**src/rtl/div_seq.sv**
```systemverilog
// div_seq: sequential unsigned restoring divider.
// Produces one quotient bit per enabled clock. A start/busy/done handshake
// frames each division, and quotient/remainder/div_zero are registered and
// hold until the next done strobe. enable=0 freezes every register.
module div_seq #(
    parameter int WIDTH = 8
) (
    input  logic             clk,
    input  logic             reset,
    input  logic             enable,
    input  logic             start,
    input  logic [WIDTH-1:0] dividend,
    input  logic [WIDTH-1:0] divisor,
    output logic             busy,
    output logic             done,
    output logic [WIDTH-1:0] quotient,
    output logic [WIDTH-1:0] remainder,
    output logic             div_zero
);

    localparam int             CW   = (WIDTH > 1) ? $clog2(WIDTH) : 1;
    localparam logic [CW-1:0]  LAST = CW'(WIDTH - 1);
    localparam logic [CW-1:0]  ONE  = CW'(1);

    typedef enum logic [1:0] {
        IDLE = 2'd0,
        RUN  = 2'd1,
        FIN  = 2'd2
    } state_t;

    state_t           state_r;
    logic [WIDTH-1:0] dvd_r;      // dividend shifting out, quotient shifting in
    logic [WIDTH-1:0] dsr_r;      // latched divisor
    logic [WIDTH:0]   rem_r;      // partial remainder, one guard bit wide
    logic [CW-1:0]    cnt_r;

    logic [WIDTH:0]   shift_s;
    logic [WIDTH:0]   diff_s;
    logic [WIDTH:0]   rem_next_s;
    logic             qbit_s;

    // One restoring step: shift in the next dividend bit, trial-subtract, keep or restore.
    always_comb begin
        shift_s    = {rem_r[WIDTH-1:0], dvd_r[WIDTH-1]};
        diff_s     = shift_s - {1'b0, dsr_r};
        rem_next_s = shift_s;
        qbit_s     = 1'b0;
        if (diff_s[WIDTH] == 1'b0) begin
            rem_next_s = diff_s;
            qbit_s     = 1'b1;
        end else begin
            rem_next_s = shift_s;
            qbit_s     = 1'b0;
        end
    end

    // Control FSM, datapath registers and registered outputs; all frozen while enable is low.
    always_ff @(posedge clk or negedge reset) begin
        if (!reset) begin
            state_r   <= IDLE;
            dvd_r     <= '0;
            dsr_r     <= '0;
            rem_r     <= '0;
            cnt_r     <= '0;
            busy      <= 1'b0;
            done      <= 1'b0;
            quotient  <= '0;
            remainder <= '0;
            div_zero  <= 1'b0;
        end else if (enable) begin
            case (state_r)
                IDLE: begin
                    done <= 1'b0;
                    if (start) begin
                        dvd_r   <= dividend;
                        dsr_r   <= divisor;
                        rem_r   <= '0;
                        cnt_r   <= '0;
                        busy    <= 1'b1;
                        state_r <= RUN;
                    end
                end
                RUN: begin
                    done  <= 1'b0;
                    rem_r <= rem_next_s;
                    dvd_r <= {dvd_r[WIDTH-2:0], qbit_s};
                    cnt_r <= cnt_r + ONE;
                    if (cnt_r == LAST) begin
                        cnt_r   <= '0;
                        state_r <= FIN;
                    end
                end
                FIN: begin
                    quotient  <= dvd_r;
                    remainder <= rem_r[WIDTH-1:0];
                    div_zero  <= (dsr_r == '0);
                    done      <= 1'b1;
                    busy      <= 1'b0;
                    state_r   <= IDLE;
                end
                default: begin
                    done    <= 1'b0;
                    busy    <= 1'b0;
                    state_r <= IDLE;
                end
            endcase
        end
    end

endmodule

```
**config.mk**
```make
export PLATFORM = asap7
export DESIGN_NAME = div_seq
export DESIGN_NICKNAME = d
export VERILOG_FILES = /design/src/rtl/div_seq.sv
export SDC_FILE = /design/constraint.sdc
export NUM_CORES = 1
export LEC_CHECK = 0
export BUFFER_PORTS_ARGS = -buffer_cell BUFx2_ASAP7_75t_R
export CAP_MARGIN = 40
export CELL_PAD_IN_SITES_DETAIL_PLACEMENT = 2
export CELL_PAD_IN_SITES_GLOBAL_PLACEMENT = 2
export CORE_ASPECT_RATIO = 1.1
export CORE_MARGIN = 1
export CORE_UTILIZATION = 42
export CORNER = TC
export DETAILED_ROUTE_END_ITERATION = 10
export PLACE_DENSITY = 0.9
export SKIP_LAST_GASP = 1
export SLEW_MARGIN = 20
export SYNTH_ARGS = -nofsm -noshare
export SYNTH_HDL_FRONTEND = slang
export SYNTH_SLANG_ARGS = --single-unit
```
**constraint.sdc**
```tcl
# times in ps, capacitances in fF
create_clock -name clk -period 538 [get_ports clk]
set_input_delay 53.8 -clock clk [delete_from_list [all_inputs] [get_ports clk]]
set_output_delay 53.8 -clock clk [all_outputs]
set_load 1 [all_outputs]
```
==> results.yml, run 1 <==
clocking:
  worst_skew_pair_later_pin_latency_ps: 59
  cts_buf_count: 5
  cts_max_level: 2
  cts_tree: "done"
  cts_max_path_buffers: 2
  post-cts-setup-buffer-count: 0
  worst_setup_hold_path_clk_slew_ps: 48
  clk_root_buffer_cell: "BUFx2_ASAP7_75t_R"
  clkSinkCount: 48
  hold_buffers: 0
  postCtsResizedCells: 0
drt:
  ant_nets: 0
  detail_route.wl_per_cell_um: 1.80
  detail_route.wirelength_um: 749
  initialDrtViolationCount: 99
  drt-pass1-iter-count: 3
  drc: 0
  route.vias.total: 2536
  vias_per_cell: 6.10
die:
  initial_core_util_pct: 43.6
  die_y_um: 12.0
  fp.dieW_um: 11.1
  core-area_um2: 88.2
  io_pins: 39
  die_area_um2: 134
  rows: 36
setup_path:
  worst_setup_path_end_kind: "flop"
  worstSetupPathType: "reg2reg"
  list_of_cells_traversed_by_the_critical_path: "INVx1 > AND2x2 > FAx1 > MAJx2 > OA211x2 > OA31x2 > XNOR2x1 > OR2x2 > AO32x1"
  startpoint_type: "flop"
  worst_path_largest_cell_delay_ps: 86
  worst-path-buf-inv: 1
  r2r.worst_path.cells: 9
  timing.critical_path.max_delay_family: "compound AO/OA/AOI/OAI gates"
  timing.critical_path.slowest_stage_cell: "DFFASRHQNx1_ASAP7_75t_R"
  critical_path_required_ps: 577
  path_max_fanout: 15
  critical_path_cell_count: 9
  worst-endpoint-arrival_ps: 436
yosys:
  ys.warnings.count: 1
  synth.distinct_cells: 27
  part_of_the_yosys_area_used_for_sequential_elements_pct: 47.3
  post_synthesis_cell_area_um2: 38.4
  post_synth.cell_area_avg_um2: 0.145
  ys_ff_latch: 48
  syn-instance-count: 265
placed_design:
  port_buffers: 38
  hpwl_um: 571
  dp.cells: 408
  globalplace.congestion: 0.516
timing:
  tightestPinTransition_ps: 214
  timing.clock.skew_ps: 6.75
  slew-limit-headroom_pct: 33.0
  final_sum_of_negative_setup_slack_ps: 0
  final_hold_viol_count: 0
  final_cycle_share_pct: 73.8
  unrepaired_setup_endpoints_after_global_routing: "false"
  slew_violations: 0
  highest_clock_rate_ghz: 2.52
  total_of_endpoints_with_negative_setup_slack_in_the_final_report: 0
  timing.final.crit_period_ps: 397
global_route:
  largest_net_degree_at_the_start_of_global_routing: 49
  grt_first_pass_wirelength_um: 1250
  groute.usage.overall_pct: 7.17
  first_global_vias: 2483
  grt.overflow.total: 0
layout:
  multi_input_comb_area_um2: 17.2
  ff_latch_area_um2: 18.2
  antenna_cells: 0
  commonest_cells_after_routing_fill_and_taps_aside: "DFFASRHQNx1_ASAP7_75t_R, TIEHIx1_ASAP7_75t_R, BUFx2_ASAP7_75t_R, INVx1_ASAP7_75t_R, NAND2x1_ASAP7_75t_R"
  final_nets: 365
  final_layout_size_suffix_gt1_share_pct: 29.7
  area_growth_syn_to_layout_pct: 17.0
  final.fill_count: 620
  instances_no_fill: 416
power_and_ir_drop:
  standby_leakage_power_nw: 29.4
  peakVddDrop_uv: 2360
  power.total_mw: 0.510
  powerDensity_nw_per_um2: 11300
status:
  run_status: "finished clean"
min_path:
  hold_path_depth: 2
  tightest_hold_check_type: "in2reg"
flow_run:
  max-cap-violations: 0
## registers in the layout, summed over array words and instances, names as in the netlist, 2 cells and up
register and flops:
dsr_r 8, dvd_r 8, cnt_r 3, remainder 8
quotient 8, state_r 2, rem_r 8
## power breakdown
group / leakage (nW) / switching [mW] / internal (mW)
Sequential: 7.66 / 0.0502 / 0.154
Combinational: 21.1 / 0.122 / 0.134
Clock: 0.637 / 0.0373 / 0.0127
Total: 29.4 / 0.210 / 0.300
## cells in the mapped netlist, drive strengths merged
library cell | n | area share (%)
OA31 | 1 | 0.57
NAND2 | 30 | 6.8
TIEHI | 1 | 0.11
AOI21 | 8 | 2.4
AND4 | 3 | 0.80
AOI22 | 1 | 0.38
AO22 | 1 | 0.34
OA211 | 9 | 2.7
AO221 | 3 | 1.1
DFFASRHQN | 48 | 47
MAJ | 4 | 1.4
OR3 | 8 | 1.8
OAI21 | 8 | 2.4
XNOR2 | 9 | 3.9
OR2 | 4 | 0.91
FA | 2 | 1.1
BUF | 15 | 3.4
AND3 | 3 | 0.68
NOR2 | 14 | 3.2
AO21 | 15 | 3.4
AO32 | 9 | 2.7
OA22 | 2 | 0.76
AND2 | 9 | 2.0
INV | 38 | 4.3
OA21 | 20 | 5.3
## path summary, 6_finish.rpt
path | startpoint | end | slack (ps)
max | dsr_r[0]$_DFFE_PN0P_ | rem_r[1]$_DFFE_PN0P_ | 141
max reg2reg | dsr_r[0]$_DFFE_PN0P_ | rem_r[1]$_DFFE_PN0P_ | 141
min in group asynchronous | reset | dsr_r[7]$_DFFE_PN0P_ | 25
min | divisor[1] | dsr_r[1]$_DFFE_PN0P_ | 6
min reg2reg | dvd_r[4]$_DFFE_PN0P_ | dvd_r[4]$_DFFE_PN0P_ | 60
max in group asynchronous | reset | dvd_r[0]$_DFFE_PN0P_ | 461
## final cells by class
type	count	share of cell area, %
tie cells	48	4.67
flip-flops and latches	48	40.5
multi-input cells	163	38.3
inverters	38	3.70
clock inverters	3	1.04
well taps	72	4.67
repair buffers	39	6.36
clock buffers	5	0.811
## logic make-up after synthesis
group                      share of synthesized area, %
AOI/OAI and AO/OA                                  22.2
and+or+nand+nor                                    16.3
buffers and inverters                              7.74
DFF                                                47.3
xor gates and xnor gates                           3.87
adders and majority gates                          2.43
other                                             0.114
## metal layers
layer | global-route usage, % | vias up | wire length [um]
M7 | 0 | - | 0
M4 | 1.90 | 22 | 46
M5 | 1.89 | 0 | 22
M6 | 0 | 0 | 0
M3 | 15.0 | 100 | 385
M1 | - | 977 | -
M2 | 16.1 | 1437 | 294
## stage by stage
stage	util, %	hold slack, ps	instance area, um^2	worst slack [ps]
2_1_floorplan	-	32.6	40.5	176
3_3_place_gp	50.0	63.2	44.1	156
3_5_place_dp	50.0	63.7	44.1	147
4_1_cts	51.0	5.26	45.0	139
5_1_grt	51.0	2.44	45.0	127
6_report	51.0	6.27	45.0	141
Power figures use the tool's default switching activity.
==> run 2, diff against run 1 <==
- CORE_UTILIZATION: 42 -> 35
- PLACE_DENSITY: 0.9 -> 0.81
- clock period: 538 -> 335 ps (I/O delays scaled with it)
==> run 2 against run 1 <==
Net effect: first-iteration DRC count fell by 22%; fmax rose by 14%; combinational power rose by 93%; count of clock-buffer cells in the layout rose by 1; sequential cell count did not move; die area rose by 16%; critical path depth rose by 2; wire length rose by 2.0%; final cell count rose by 8.2%; largest cell class unchanged; the flow now finishes with violations (setup timing); critical path type unchanged; design area rose by 5.6%.
==> results.yml, run 2 (same netlist as run 1, synthesis figures left out) <==
setup_path:
  timing.critical_path.slowest_stage_cell: "DFFASRHQNx1_ASAP7_75t_R"
  list_of_cells_traversed_by_the_critical_path: "INVx1 > AND2x2 > FAx1 > INVx1 > FAx1 > AO21x1 > AO221x1 > OA211x2 > XNOR2x2 > OR3x1 > AO32x1"
  crit-reg2reg-launch: "dsr_r[0]$_DFFE_PN0P_"
  path_max_fanout: 2
  worstSetupPathType: "reg2reg"
  worst_path_largest_cell_delay_ps: 65
  critical_path_required_ps: 389
  worst-endpoint-arrival_ps: 403
  critical_path_cell_count: 11
  startpoint_type: "flop"
  timing.critical_path.max_delay_family: "compound AO/OA/AOI/OAI gates"
  worst_setup_path_end_kind: "flop"
  timing.critical_path.from: "dsr_r[0]$_DFFE_PN0P_"
  worst-path-buf-inv: 2
  r2r.worst_path.cells: 11
status:
  run_status: "complete, but fails checks"
  violations: "setup timing"
power_and_ir_drop:
  power.total_mw: 0.893
  powerDensity_nw_per_um2: 18800
  p_sw_share_pct: 38.6
  power.share.combinational_pct: 55.3
  standby_leakage_power_nw: 32.9
  intPower_mw: 0.548
  pwr-share-clk_pct: 10.9
  peakVddDrop_uv: 4530
  pwr-share-seq_pct: 33.8
  net-switching-power_mw: 0.345
layout:
  area_growth_syn_to_layout_pct: 23.6
  instances_no_fill: 450
  antenna_cells: 0
  final_cell_area_um2: 47.5
  ff_latch_area_um2: 18.2
  final.fill_count: 699
  multi_input_comb_area_um2: 17.2
  commonest_cells_after_routing_fill_and_taps_aside: "DFFASRHQNx1_ASAP7_75t_R, TIEHIx1_ASAP7_75t_R, BUFx2_ASAP7_75t_R, INVx1_ASAP7_75t_R, NAND2x1_ASAP7_75t_R"
  final_layout_size_suffix_gt1_share_pct: 34.6
  final_nets: 391
timing:
  final_sum_of_negative_setup_slack_ps: -14.7
  tightestPinTransition_ps: 215
  highest_clock_rate_ghz: 2.86
  slew-limit-headroom_pct: 32.7
  final_cycle_share_pct: 104
  final_hold_viol_count: 0
  slew_violations: 0
  fin_ws_ps: -14.2
  total_of_endpoints_with_negative_setup_slack_in_the_final_report: 2
  timing.final.crit_period_ps: 349
  unrepaired_setup_endpoints_after_global_routing: "true"
  timing.clock.skew_ps: 3.89
global_route:
  grt.overflow.total: 0
  largest_net_degree_at_the_start_of_global_routing: 49
  grt_first_pass_wirelength_um: 1270
  groute.usage.overall_pct: 6.33
  first_global_vias: 2675
placed_design:
  globalplace.congestion: 0.534
  dp.cells: 434
  port_buffers: 38
  cell_area_placed_um2: 46.0
  dpl_worst_slack_ps: -11.4
  hpwl_um: 590
clocking:
  post-cts-setup-buffer-count: 0
  worst_skew_pair_later_pin_latency_ps: 59
  clkSinkCount: 48
  cts_tree: "done"
  cts_buf_count: 5
  cts_max_level: 2
  worst_setup_hold_path_clk_slew_ps: 28
  cts_max_path_buffers: 2
  clk_root_buffer_cell: "BUFx4_ASAP7_75t_R"
die:
  rows: 40
  die_y_um: 13.0
  die_area_um2: 156
  initial_core_util_pct: 35.8
  io_pins: 39
  fp.dieW_um: 12.0
  core-area_um2: 107
drt:
  drc: 0
  initialDrtViolationCount: 77
  m3_wirelength_um: 384
  vias_per_cell: 5.84
  ant_nets: 0
  detailroute.wirelength.m4_um: 40
  m2Wirelength_um: 311
  drt-pass1-iter-count: 3
  detail_route.wl_per_cell_um: 1.70
  detail_route.wirelength_um: 764
  route.vias.total: 2630
min_path:
  hold_path.startpoint: "enable"
  tightest_hold_check_type: "in2reg"
  hold_path_depth: 2
flow_run:
  max-cap-violations: 0
run 2: final timing paths:
kind | end | slack (ps)
min in group asynchronous | quotient[3]$_DFFE_PN0P_ | 11
hold / removal | rem_r[6]$_DFFE_PN0P_ | 3
setup / recovery | rem_r[7]$_DFFE_PN0P_ | -14
hold reg to reg | dvd_r[3]$_DFFE_PN0P_ | 62
max in group asynchronous | remainder[2]$_DFFE_PN0P_ | 280
setup reg to reg | rem_r[7]$_DFFE_PN0P_ | -14
run 2: stage by stage:
step,utilization [%],hold slack (ps)
final,44.3,3.13
after detailed placement,42.9,58.5
after global placement,42.9,58.2
after floorplan,-,12.3
after CTS,44.3,1.83
after global routing,44.3,2.63
run 2: final cells by class:
cell class              count  share of cell area [%]
clock inverters             2                   0.368
flip-flops and latches     48                    38.3
well taps                  80                    4.91
inverters                  38                    3.50
tie cells                  48                    4.42
multi-input cells         163                    36.2
repair buffers             65                    10.8
clock buffers               6                    1.44
run 2: metal layers:
| metal | share of wire, % | GRT usage [%] |
|---|---|---|
| M4 | 5.2 | 1.46 |
| M6 | 0 | 0 |
| M7 | 0 | 0 |
| M3 | 50 | 13.3 |
| M5 | 3.5 | 2.28 |
| M2 | 41 | 13.9 |
run 2: power groups by stage:
stage               Combinational, mW  Clock (mW)  Sequential [mW]
floorplan                       0.385           0            0.304
global placement                0.481           0            0.307
detailed placement              0.490           0            0.309
CTS                             0.497       0.100            0.303
global route                    0.521       0.104            0.308
finish                          0.494      0.0975            0.302
run 2: timing repair:
item	in CTS	in global routing
pin swaps	0	8
gates resized for setup	1	0
endpoints found under the setup margin	4	7
hold buffers	8	0
endpoints found under the hold margin	8	0
==> run 3, diff against run 2 <==
- CORE_UTILIZATION: 35 -> 36
- CTS_BUF_LIST: not set -> BUFx2_ASAP7_75t_R
- PLACE_DENSITY: 0.81 -> 0.83
- RECOVER_POWER: not set -> 50
==> run 3 against run 2 <==
Net effect: sequential cell count did not move; design area down 0.46%; highest routed layer unchanged; combinational power is 0.8% higher; clock power down 25%; count of clock-buffer cells in the layout shrank 1; critical path depth stayed put; the flow still finishes with violations (setup timing); die area fell by 2.3%; register-to-register slack got worse by 5 ps; sequential share of layout area is 0.18 points higher; first-iteration DRC count up 9.1%; setup slack got worse by 5.2 ps.
==> results.yml, run 3 (same netlist as run 1, synthesis figures left out) <==
power_and_ir_drop:
  power.total_mw: 0.871
  peakVddDrop_uv: 4130
  powerDensity_nw_per_um2: 18400
  standby_leakage_power_nw: 32.6
clocking:
  cts_max_path_buffers: 2
  worst_setup_hold_path_clk_slew_ps: 46
  clk_root_buffer_cell: "BUFx2_ASAP7_75t_R"
  clkSinkCount: 48
  cts_buf_count: 5
  post-cts-setup-buffer-count: 0
  cts_max_level: 2
  worst_skew_pair_later_pin_latency_ps: 59
  cts_tree: "done"
layout:
  area_growth_syn_to_layout_pct: 23.0
  final.fill_count: 705
  final_layout_size_suffix_gt1_share_pct: 34.9
  commonest_cells_after_routing_fill_and_taps_aside: "BUFx2_ASAP7_75t_R, DFFASRHQNx1_ASAP7_75t_R, TIEHIx1_ASAP7_75t_R, INVx1_ASAP7_75t_R, NAND2x1_ASAP7_75t_R"
  antenna_cells: 0
  final_cell_area_um2: 47.3
  final_nets: 394
  finish.utilization_pct: 45.9
  final_common_cell: "BUFx2_ASAP7_75t_R"
  instances_no_fill: 450
timing:
  timing.clock.skew_ps: 7.33
  final_cycle_share_pct: 106
  highest_clock_rate_ghz: 2.82
  timing.hold.ws_ps: 2.58
  timing.final.crit_period_ps: 354
  final_hold_viol_count: 0
  slew_violations: 0
  unrepaired_setup_endpoints_after_global_routing: "true"
  fin_ws_ps: -19.4
  final_sum_of_negative_setup_slack_ps: -30.5
  tightestPinTransition_ps: 223
  total_of_endpoints_with_negative_setup_slack_in_the_final_report: 6
  slew-limit-headroom_pct: 30.3
setup_path:
  startpoint_type: "flop"
  worst_setup_path_end_kind: "flop"
  worst-endpoint-arrival_ps: 409
  regToRegSetupSlack_ps: -19
  path_max_fanout: 2
  worstSetupPathType: "reg2reg"
  critical_path_required_ps: 390
status:
  violations: "setup timing"
  run_status: "complete, but fails checks"
flow_run:
  max-cap-violations: 0
die:
  io_pins: 39
  die_area_um2: 152
  initial_core_util_pct: 37.3
  die_y_um: 12.8
  fp.dieW_um: 11.9
  core-area_um2: 103
  rows: 39
placed_design:
  dpl_worst_slack_ps: -11.6
  globalplace.congestion: 0.563
  cell_area_placed_um2: 46.0
  port_buffers: 38
  dp.cells: 433
  hpwl_um: 597
global_route:
  grt.overflow.total: 0
  groute.usage.overall_pct: 6.90
  first_global_vias: 2740
  grt_first_pass_wirelength_um: 1320
  largest_net_degree_at_the_start_of_global_routing: 49
drt:
  drc: 0
  ant_nets: 0
  route.vias.total: 2707
  drt-pass1-iter-count: 3
  vias_per_cell: 6.02
  detail_route.wl_per_cell_um: 1.78
  detail_route.wirelength_um: 803
  initialDrtViolationCount: 84
min_path:
  tightest_hold_check_type: "in2reg"
run 3: worst max-delay path, stage by stage (launching register included):
cell and delay [ps]:
DFFASRHQNx1_ASAP7_75t_R 70, INVx1_ASAP7_75t_R 12, AND2x2_ASAP7_75t_R 22, FAx1_ASAP7_75t_R 21
INVx1_ASAP7_75t_R 20, FAx1_ASAP7_75t_R 24, AO21x1_ASAP7_75t_R 29, AO221x1_ASAP7_75t_R 28
OA211x2_ASAP7_75t_R 36, XNOR2x2_ASAP7_75t_R 29, OR3x1_ASAP7_75t_R 29, AO32x1_ASAP7_75t_R 30
run 3: worst paths after layout:
check | from | endpoint | cells past startpoint
max | dsr_r[0]$_DFFE_PN0P_ | rem_r[7]$_DFFE_PN0P_ | 11
min | divisor[0] | dsr_r[0]$_DFFE_PN0P_ | 3
max reg2reg | dsr_r[0]$_DFFE_PN0P_ | rem_r[7]$_DFFE_PN0P_ | 11
min reg2reg | dvd_r[6]$_DFFE_PN0P_ | dvd_r[6]$_DFFE_PN0P_ | 1
max in group asynchronous | reset | rem_r[4]$_DFFE_PN0P_ | 1
min in group asynchronous | reset | done$_DFFE_PN0P_ | 1
run 3: area by class of cell:
cell class	count	area (um^2)	share of cell area, %
clock buffer	5	0.365	0.771
tap	78	2.27	4.81
tie	48	2.10	4.44
inverter	38	1.66	3.52
clock inverter	2	0.146	0.308
multi-input combinational	163	17.2	36.4
timing repair buffer	68	5.32	11.3
sequential	48	18.2	38.5
run 3: per-layer routing:
layer	GRT usage (%)	wire length (um)	up-vias
M3	14.3	404	92
M6	0	0	0
M7	0	0	-
M2	15.1	324	1558
M5	2.23	27	0
M1	-	-	1032
M4	2.02	46	25
run 3: where the power goes:
group          leakage, nW  switching, mW  internal [mW]
sequential            7.66         0.0535          0.247
clock                0.495         0.0553         0.0176
combinational         24.5          0.236          0.262
total                 32.6          0.345          0.526
run 3: repair_timing:
item                                    CTS  global route
resized for setup                         1             0
pin swaps                                 3             2
gates cloned                              1             0
hold endpoints to repair                  9             0
hold buffers                              9             0
endpoints found under the setup margin    4             9
